<file path="src/rtl/y_mux4to1_mux2.sv">
// SIZE-wide 2:1 mux built from independent per-bit selects.
// An unknown select merges agreeing bits and leaves differing bits X.
module y_mux2to1 #(
  parameter int unsigned SIZE = 32
) (
  output logic [SIZE-1:0] z,
  input  logic [SIZE-1:0] a,
  input  logic [SIZE-1:0] b,
  input  logic            c
);

  // Per-bit select: b when c is high, a when c is low.
  always_comb begin
    z = '0;
    for (int unsigned i = 0; i < SIZE; i++) begin
      z[i] = c ? b[i] : a[i];
    end
  end

endmodule

</file>
<file path="src/rtl/y_mux4to1.sv">
// Parameterised 4:1 word mux with a combinational output z and a
// registered copy z_q. Built as a tree of three 2:1 muxes.
module y_mux4to1 #(
  parameter int unsigned SIZE = 32
) (
  input  logic            clk,
  input  logic            rst,
  output logic [SIZE-1:0] z,
  input  logic [SIZE-1:0] a0,
  input  logic [SIZE-1:0] a1,
  input  logic [SIZE-1:0] a2,
  input  logic [SIZE-1:0] a3,
  input  logic [1:0]      c,
  output logic [SIZE-1:0] z_q
);

  logic [SIZE-1:0] lo;
  logic [SIZE-1:0] hi;

  y_mux2to1 #(.SIZE(SIZE)) u_lo (
    .z (lo),
    .a (a0),
    .b (a1),
    .c (c[0])
  );

  y_mux2to1 #(.SIZE(SIZE)) u_hi (
    .z (hi),
    .a (a2),
    .b (a3),
    .c (c[0])
  );

  y_mux2to1 #(.SIZE(SIZE)) u_out (
    .z (z),
    .a (lo),
    .b (hi),
    .c (c[1])
  );

  // Registered copy of the selected word; reset clears it, z is untouched.
  always_ff @(posedge clk) begin
    if (rst) begin
      z_q <= '0;
    end else begin
      z_q <= z;
    end
  end

endmodule

</file>
<file path="config.mk">
export PLATFORM = asap7
export DESIGN_NAME = y_mux4to1
export DESIGN_NICKNAME = d
export VERILOG_FILES = /design/src/rtl/y_mux4to1_mux2.sv /design/src/rtl/y_mux4to1.sv
export SDC_FILE = /design/constraint.sdc
export NUM_CORES = 1
export LEC_CHECK = 0
export BUFFER_PORTS_ARGS = -buffer_cell BUFx2_ASAP7_75t_R
export CORE_ASPECT_RATIO = 0.8
export CORE_MARGIN = 2
export CORE_UTILIZATION = 30
export CORNER = BC
export DETAILED_ROUTE_END_ITERATION = 16
export PLACE_DENSITY_LB_ADDON = 0.15
export SLEW_MARGIN = 15
export SYNTH_ARGS = -nofsm -noshare
export SYNTH_HDL_FRONTEND = slang
export SYNTH_HIERARCHICAL = 1
export SYNTH_MINIMUM_KEEP_SIZE = 0
export SYNTH_SLANG_ARGS = --single-unit
</file>
<file path="constraint.sdc">
# times in ps, capacitances in fF
create_clock -name clk -period 124 [get_ports clk]
set_input_delay 6.2 -clock clk [delete_from_list [all_inputs] [get_ports clk]]
set_output_delay 6.2 -clock clk [all_outputs]
set_load 1 [all_outputs]
</file>
* Yosys cells after proc, flatten, opt, wreduce, memory -nomap -nowiden
Index checks and enable logic that the tools add are counted.
** Operators by class
- Multiplexer cells :: 96
** Operators by type and width (number)
- $mux W1 :: 96
** Word-level totals
- Output and inout port bits :: 64
- Word-level logic and storage cells :: 97
- Input port bits :: 132
- Register bits :: 32

* Depth between registers and ports, before layout
Gate-level depths: netlist (run 1).
- Word-level depth :: 2
- Depth in mapped cells :: 6
- Depth with buffers taken out :: 5

* Hierarchy
Netlist (run 1), hierarchy kept.
** By module, submodules not included
- y_mux2to1 :: seq. area each 0.000 um^2, area each 6.882 um^2, cells an instance 71, times used 3
- y_mux4to1 :: seq. area each 9.331 um^2, area each 14.624 um^2, cells an instance 100, times used 1

* Worst setup path after synthesis (run 1)
No wires, ideal clock.
- Kind :: input -> register
- Start point :: in c[0]
- End point :: reg z_q[30]
- Library setup time :: 6.2 ps
- Path slack :: 22.6 ps
- Cell stages on the path :: 6
- Path buffers :: 1
- Data arrival time :: 95.2 ps
- Required time :: 117.8 ps
- Cells stage by stage :: BUFx6f > AND2x2 > AO21x2 > AND2x2 > AO21x2 > AND2x2
** On the way
- Longest elaborated chain between the ends :: 2
- Elaborated cells between the ends (all ways) :: 3
- Those cells by class :: mux: 3
** RTL lines
- start: declaration :: line y_mux4to1.sv:13 : input logic [1:0] c,
- $mux W1 :: line y_mux4to1_mux2.sv:16 : z[i] = c ? b[i] : a[i];
- net hi[30] :: line y_mux4to1.sv:18 : logic [SIZE-1:0] hi;
- $mux W1 :: line y_mux4to1_mux2.sv:16
- net z[30] :: line y_mux4to1.sv:8 : output logic [SIZE-1:0] z,
- end signal: assignment :: line y_mux4to1.sv:46 : z_q <= z;
- end: declaration :: line y_mux4to1.sv:14 : output logic [SIZE-1:0] z_q
The timed path passes the listed nets, and every way through them passes these cells.
A chain may end at the register's enable or synchronous reset.

* Worst setup path in the final report (run 1)
- Start point :: in c[0]
- End point :: out z[21]
** On the way
- Longest elaborated chain between the ends :: 2
- Elaborated cells between the ends (all ways) :: 3
- Those cells by class :: mux: 3
** RTL lines (line)
- $mux W1 :: y_mux4to1_mux2.sv:16
- net hi[21] :: y_mux4to1.sv:18
- $mux W1 :: y_mux4to1_mux2.sv:16
- end: declaration :: y_mux4to1.sv:8
The timed path passes the listed nets, and every way through them passes these cells.

==> flow_summary_export.csv, run 1 <==
group,metric,value,unit
logic_synthesis,synthDistinctLibCells,10,
routing,routed_wl,1330,um
routing,viasPerCell,5.65,
placed_design,post-dp-hpwl,1100,um
floorplanning,die_width,16.1,um
logic_synthesis,synth-simple-area-share,0.334,
logic_synthesis,syn_area,35.3,um2
finish,ff_latch_area,9.33,um2
clock_network,clockBufferDepth,2,
floorplanning,rows,35,
finish,top_register,"z_q",
global_routing,grt_max_degree,33,
placed_design,dp_slack,-17.4,ps
timing,maxSlewViolCount,0,
timing,finalSetupTns,0,ps
timing,hold_viol,0,
power_and_ir_drop,power,1.25,mW
run,maxCapViolCount,0,
logic_synthesis,synth-xor-area-share,0,
finish,largest_reg_flops,32,
placed_design,dp.cells,573,
routing,drt_pre_antenna_iters,4,
logic_synthesis,ys_warn_count,35,
floorplanning,core,114,um2
finish,fillers,687,
timing,max_slew_margin,0.785,
logic_synthesis,synth-seq-area-share,0.265,
setup_path,cp_slowest_cell,"AO21x2",
global_routing,grt_overflow,0,
power_and_ir_drop,power_density,23300,nW/um2
logic_synthesis,synth_fa_ha_area_frac,0,
finish,drive_gt1_frac,0.866,
clock_network,numCtsBuffers,5,
routing,wire_per_inst,2.25,um
setup_path,cp-start-kind,"primary input",
routing,first_iter_violations,56,
logic_synthesis,ys_ff_latch,32,
placed_design,gp_routability_congestion,0.546,
timing,clock.fmax,8310,MHz
finish,fin_area,53.7,um2
placed_design,dpl_cell_area,50.6,um2
clock_network,path_clk_slew,15,ps
logic_synthesis,postSynthNetCount,445,
setup_path,crit_required,118,ps
placed_design,port_buffers,195,
clock_network,htree_num_levels,2,
timing,tightest_slew,68.9,ps
finish,nets,653,
floorplanning,die_h,13.7,um
timing,period_minus_slack,120,ps
logic_synthesis,postSynthCellCount,313,
timing,worst_slack,3.69,ps
setup_path,crit_path_end_kind,"output port",
timing,setup_viol_count_final,0,
finish,instances_no_fill,591,
setup_path,arrival,114,ps
global_routing,grt.total_usage,0.0681,
setup_path,crit_chain,"BUFx12f, BUFx12f, AND2x4, AO21x2, AND2x2, AO21x2, BUFx3",
finish,area_growth_syn_to_layout,52.4,%
logic_synthesis,avgSynthCellArea,0.113,um2
clock_network,holdBufCountCts,0,
power_and_ir_drop,ir_drop,6.81,mV
finish,antenna_cells,0,
clock_network,cts_tree,"built",
floorplanning,initial_core_util,0.310,
finish,top_regs,"z_q: 32 flops",
global_routing,first_global_vias,3215,
status,status,"completed",
setup_path,cpPeakStageDelay,18,ps
global_routing,grt_pass1_wl,1880,um
setup_path,setup.worst_path.class,"in2out",
timing,rsz0062_at_grt,"yes",
clock_network,cts-root-buf,"BUFx4",
routing,drc_errors,0,
setup_path,crit_fanout,8,
floorplanning,io_pins,196,
logic_synthesis,synth_comb_area_leader,"simple AND/OR/NAND/NOR gates",
clock_network,cts.sinks,32,
routing,antenna_left,0,
floorplanning,dieArea,221,um2
power_and_ir_drop,p_leak,37.5,nW
routing,vias,3337,
logic_synthesis,synth-compound-area-share,0.275,
finish,multi_input_area,21.9,um2
timing,post-route-period-util,0.970,
min_path,hp-class,"in2reg",
==> through the flow <==
step	utilization	hold WS [ps]
2_1_floorplan	-	15.1
3_3_place_gp	0.445	49.0
3_5_place_dp	0.445	49.5
4_1_cts	0.461	4.93
5_1_grt	0.472	5.85
6_report	0.472	5.14
==> cell usage in the layout, fill, tap and decap left out <==
| cell | instances |
|---|---|
| BUFx2 | 187 |
| AND2x2 | 111 |
| AO21x2 | 90 |
| INVx1 | 32 |
| DFFHQNx1 | 32 |
| BUFx3 | 19 |
| AND2x4 | 17 |
| BUFx6f | 11 |
| AO21x1 | 6 |
| BUFx4 | 5 |
| BUFx4f | 3 |
| BUFx12f | 3 |
| INVx2 | 2 |
| INVx3 | 1 |
| BUFx12 | 1 |
| INVx5 | 1 |
==> metal layers <==
metal | up-vias | wire length (um) | part of all wire | GRT usage
M2 | 1546 | 513 | 0.39 | 0.141
M5 | 0 | 155 | 0.12 | 0.0513
M4 | 125 | 169 | 0.13 | 0.0405
M7 | - | 0 | 0 | 0
M6 | 0 | 0 | 0 | 0
M1 | 1392 | - | - | -
M3 | 274 | 490 | 0.37 | 0.108
==> cell families (layout without fill, tap and decap cells) <==
family | count (synthesis) | after routing
AND/OR/NAND/NOR | 128 | 128
AO/OA/AOI/OAI | 96 | 96
buffers and inverters | 57 | 265
flip-flops | 32 | 32
==> Yosys cell counts <==
library cell / n / area, um2
AND2x2: 118 / 10.3
AND2x4: 10 / 1.46
AO21x1: 6 / 0.525
AO21x2: 90 / 9.19
BUFx4f: 9 / 1.05
BUFx6f: 12 / 1.75
DFFHQNx1: 32 / 9.33
INVx1: 32 / 1.40
INVx2: 3 / 0.175
INVx3: 1 / 0.0729
==> path summary, 6_finish.rpt <==
kind / to / from / depth (start not counted)
min: z_q[9] / a0[9] / 4
max: z[21] / c[0] / 7
==> timing repair <==
item	4_1_cts	5_1_grt
pin swaps	0	7
resized for setup	18	26
setup endpoints to repair	32	31
gates cloned	5	3
setup buffers	1	2
==> power breakdown <==
group / leakage (nW) / internal [mW] / total [mW] / switching, mW
clock network: 0.652 / 0.161 / 0.289 / 0.128
registers: 5.15 / 0.420 / 0.427 / 0.00739
logic: 31.6 / 0.350 / 0.534 / 0.184
==> layout make-up <==
class / count / share of cell area
clock buffer: 7 / 0.0152
inverter: 36 / 0.0315
tap: 70 / 0.0380
sequential: 32 / 0.174
multi-input combinational: 224 / 0.407
timing repair buffer: 222 / 0.334
==> critical path, delay by kind of cell <==
kind | cells | cell delay, ps
buffers and inverters | 3 | 40
AND/OR/NAND/NOR | 2 | 28
AO/OA/AOI/OAI | 2 | 35
Note: power is estimated with default switching activity, not from simulation.
==> inputs of run 2 (changes only) <==
--- a/config.mk
+++ b/config.mk
@@ -6,10 +6,12 @@
 export NUM_CORES = 1
 export LEC_CHECK = 0
 export BUFFER_PORTS_ARGS = -buffer_cell BUFx2_ASAP7_75t_R
+export CAP_MARGIN = 10
 export CORE_ASPECT_RATIO = 0.8
 export CORE_MARGIN = 2
 export CORE_UTILIZATION = 30
 export CORNER = BC
+export CTS_BUF_LIST = BUFx8_ASAP7_75t_R
 export DETAILED_ROUTE_END_ITERATION = 16
 export PLACE_DENSITY_LB_ADDON = 0.15
 export SLEW_MARGIN = 15
==> constraint.sdc (replaced) <==
# times in ps, capacitances in fF
create_clock -name clk -period 105 [get_ports clk]
set_input_delay 5.25 -clock clk [delete_from_list [all_inputs] [get_ports clk]]
set_output_delay 5.25 -clock clk [all_outputs]
set_load 1 [all_outputs]
==> flow_summary_export.csv, run 2 (same netlist as run 1, synthesis figures left out) <==
group,metric,value,unit
status,status,"finished, violations left",
status,violations,"negative setup slack",
global_routing,first_global_vias,3312,
finish,fin_area,56.8,um2
run,maxCapViolCount,0,
routing,drt-m2-wl,471,um
setup_path,startpoint,"c[0]",
timing,timing.hold.ws,4.00,ps
finish,layout_commonest_cell,"BUFx2",
setup_path,setup.worst_path.class,"in2out",
clock_network,cts.sinks,32,
clock_network,htree_num_levels,2,
routing,m3WireLength,523,um
clock_network,clockBufferDepth,2,
min_path,hold_depth,4,
timing,hold_viol,0,
setup_path,arrival,120,ps
clock_network,cts_tree,"built",
global_routing,grt_max_degree,27,
global_routing,grt_overflow,0,
floorplanning,core,114,um2
routing,antenna_left,0,
power_and_ir_drop,power_density,28400,nW/um2
routing,first_iter_violations,70,
routing,vias,3367,
routing,routed_wl,1310,um
placed_design,dpl_cell_area,50.9,um2
min_path,hp-start,"rst",
finish,area_growth_syn_to_layout,61.0,%
finish,top_register,"z_q",
placed_design,post-dp-hpwl,1100,um
finish,largest_reg_flops,32,
floorplanning,die_width,16.1,um
routing,drc_errors,0,
finish,multi_input_area,22.4,um2
finish,final_cell_mix,"BUFx2 (162), AND2x2 (103), AO21x2 (90)",
finish,nets,666,
global_routing,grt_pass1_wl,1890,um
timing,rsz0062_at_grt,"yes",
floorplanning,die_h,13.7,um
placed_design,dp.cells,575,
floorplanning,initial_core_util,0.310,
setup_path,cp-start-kind,"primary input",
clock_network,path_clk_slew,13,ps
power_and_ir_drop,ir_drop,8.62,mV
timing,max_slew_margin,0.923,
min_path,hp-class,"in2reg",
timing,setup_viol_count_final,34,
min_path,hold_end,"z_q[30]",
routing,route.m4.wl,164,um
routing,viasPerCell,5.57,
finish,fillers,673,
routing,drt_pre_antenna_iters,2,
setup_path,crit_fanout,7,
floorplanning,rows,35,
timing,post-route-period-util,1.19,
finish,ff_latch_area,9.33,um2
clock_network,cts-root-buf,"BUFx8",
floorplanning,dieArea,221,um2
routing,wire_per_inst,2.16,um
finish,drive_gt1_frac,0.867,
finish,antenna_cells,0,
finish,top_regs,"z_q: 32 flops",
setup_path,crit_required,100,ps
timing,worst_slack,-20.2,ps
timing,tightest_slew,24.7,ps
timing,period_minus_slack,125,ps
placed_design,dp_slack,-38.7,ps
placed_design,gp_routability_congestion,0.532,
floorplanning,io_pins,196,
timing,clock.fmax,7990,MHz
global_routing,grt.total_usage,0.0683,
timing,maxSlewViolCount,0,
clock_network,numCtsBuffers,5,
power_and_ir_drop,p_leak,40.7,nW
placed_design,port_buffers,195,
finish,finish.utilization,0.499,
setup_path,crit_path_end_kind,"output port",
finish,instances_no_fill,605,
## run 2: through the flow
| step | setup TNS, ps | total power, mW |
|---|---|---|
| floorplan | 0 | 0.892 |
| global placement | -2124 | 1.12 |
| detailed placement | -2176 | 1.12 |
| CTS | -540 | 1.61 |
| global route | -731 | 1.66 |
| finish | -597 | 1.61 |
## run 2: metal layers
metal,GRT usage,up-vias,part of all wire
M6,0,0,0
M5,0.0495,2,0.11
M3,0.117,258,0.40
M4,0.0425,126,0.13
M1,-,1419,-
M2,0.132,1562,0.36
M7,0,-,0
## run 2: how the worst max path moves through the flow
stage / endpoint / slack [ps] / cells past startpoint
floorplan: z_q[30] / 5 / 6
CTS: z[20] / -18 / 7
detailed placement: z_q[23] / -39 / 7
finish: z[5] / -20 / 8
global route: z[8] / -24 / 8
global placement: z_q[26] / -38 / 7
## run 2: area by class of cell
| cell class | instances | share of cell area |
|---|---|---|
| repair buffers | 235 | 0.356 |
| multi-input cells | 224 | 0.394 |
| well taps | 70 | 0.0360 |
| clock buffers | 5 | 0.0154 |
| flip-flops and latches | 32 | 0.164 |
| clock inverters | 3 | 0.00411 |
| inverters | 36 | 0.0306 |
## run 2: repair_timing
action,CTS,global route
pin swaps,26,14
setup endpoints to repair,34,33
gates cloned,5,2
setup buffers,11,4
gates resized for setup,70,11
hold buffers,0,0
## run 2: power breakdown
part           leakage (nW)  switching [mW]  internal [mW]
clock                 0.924           0.186          0.231
combinational          34.6           0.228          0.461
sequential             5.15         0.00882          0.497
## run 2: worst max-delay path, cell delays in order
cell,delay (ps)
BUFx12f,13
BUFx12f,14
INVx8,7
BUFx6f,14
AO21x2,17
AND2x2,13
AO21x2,19
BUFx3,13
==> inputs of run 3 (changes only) <==
--- a/config.mk
+++ b/config.mk
@@ -9,7 +9,7 @@
 export CAP_MARGIN = 10
 export CORE_ASPECT_RATIO = 0.8
 export CORE_MARGIN = 2
-export CORE_UTILIZATION = 30
+export CORE_UTILIZATION = 35
 export CORNER = BC
 export CTS_BUF_LIST = BUFx8_ASAP7_75t_R
 export DETAILED_ROUTE_END_ITERATION = 16
==> flow_summary_export.csv, run 3 (same netlist as run 1, synthesis figures left out) <==
group,metric,value,unit
status,status,"finished, violations left",
status,violations,"negative setup slack",
setup_path,setup.worst_path.class,"in2out",
timing,rsz0062_at_grt,"yes",
clock_network,cts.sinks,32,
setup_path,crit_buf_inv,3,
floorplanning,dieArea,198,um2
routing,wire_per_inst,2.24,um
setup_path,path_delay_family,"buffers and inverters",
global_routing,grt_overflow,0,
floorplanning,initial_core_util,0.367,
finish,largest_reg_flops,32,
clock_network,htree_num_levels,2,
timing,clock.fmax,8230,MHz
clock_network,numCtsBuffers,5,
placed_design,post-dp-hpwl,1090,um
timing,hold_viol,0,
setup_path,cp-start-kind,"primary input",
finish,drive_gt1_frac,0.869,
floorplanning,io_pins,196,
timing,tightest_slew,30.0,ps
setup_path,crit_chain,"BUFx12f, BUFx12f, AND2x2, AO21x2, AND2x2, AO21x2, BUFx3",
global_routing,grt.total_usage,0.0774,
power_and_ir_drop,ir_drop,12.9,mV
timing,max_slew_margin,0.906,
run,maxCapViolCount,0,
placed_design,gp_routability_congestion,0.582,
setup_path,crit_required,100,ps
timing,worst_slack,-16.5,ps
finish,nets,666,
placed_design,port_buffers,195,
setup_path,crit_path_end_kind,"output port",
timing,post-route-period-util,1.16,
timing,maxSlewViolCount,0,
routing,first_iter_violations,28,
timing,setup_viol_count_final,32,
floorplanning,die_width,15.2,um
floorplanning,core,96.1,um2
setup_path,crit_fanout,8,
setup_path,cp_slowest_cell,"AO21x2",
setup_path,arrival,116,ps
clock_network,cts_tree,"built",
placed_design,dp_slack,-33.1,ps
routing,routed_wl,1340,um
routing,drt_pre_antenna_iters,2,
global_routing,grt_pass1_wl,1890,um
clock_network,cts-root-buf,"BUFx8",
routing,drc_errors,0,
routing,vias,3441,
global_routing,grt_max_degree,17,
setup_path,cpPeakStageDelay,18,ps
power_and_ir_drop,p_leak,40.0,nW
finish,top_regs,"z_q: 32 flops",
routing,viasPerCell,5.74,
timing,finalSetupTns,-441,ps
power_and_ir_drop,power_density,28500,nW/um2
timing,period_minus_slack,122,ps
min_path,hp-class,"in2reg",
finish,layout_commonest_cell,"BUFx2",
floorplanning,rows,32,
power_and_ir_drop,power,1.60,mW
global_routing,first_global_vias,3307,
clock_network,path_clk_slew,11,ps
finish,area_growth_syn_to_layout,59.1,%
clock_network,clockBufferDepth,2,
routing,antenna_left,0,
floorplanning,die_h,13.0,um
finish,antenna_cells,0,
finish,top_register,"z_q",
finish,final_cell_mix,"BUFx2 (168), AND2x2 (108), AO21x2 (90)",
-- run 3: path summary, 6_finish.rpt --
kind	from	endpoint	cells past startpoint
min	rst	z_q[22]	4
max	c[0]	z[28]	7
-- run 3: cell type report --
type	instances	area (um2)
Tap cell	64	1.87
Timing Repair Buffer	235	20.1
Clock buffer	5	0.875
Inverter	36	1.69
Clock inverter	3	0.219
Fill cell	581	40.0
Multi-Input combinational cell	224	22.1
Sequential cell	32	9.33
-- run 3: what timing repair did --
action / CTS / global route
setup buffers: 8 / 2
pin swaps: 4 / 3
gates resized for setup: 52 / 26
endpoints found under the hold margin: 6 / 0
setup endpoints to repair: 32 / 32
hold buffers: 1 / 0
gates cloned: 6 / 3
-- run 3: power by group --
| group | switching [mW] | leakage, nW | internal [mW] |
|---|---|---|---|
| Sequential | 0.00876 | 5.15 | 0.498 |
| Clock | 0.181 | 0.908 | 0.229 |
| Combinational | 0.229 | 33.9 | 0.453 |
-- run 3: metal layers --
metal,vias up,routed length (um),track usage
M1,1419,-,-
M2,1656,520,0.159
M3,267,499,0.128
M4,99,189,0.0521
M5,0,134,0.0455
M6,0,0,0
M7,-,0,0
-- run 3: through the flow --
stage,cells,utilization,cell area [um2],hold slack [ps]
6_report,599,0.584,56.1,10.6
5_1_grt,599,0.584,56.1,11.5
4_1_cts,594,0.572,55.0,10.6
3_5_place_dp,571,0.531,51.0,37.7
3_3_place_gp,571,0.531,51.0,37.3
2_1_floorplan,313,-,35.3,14.2
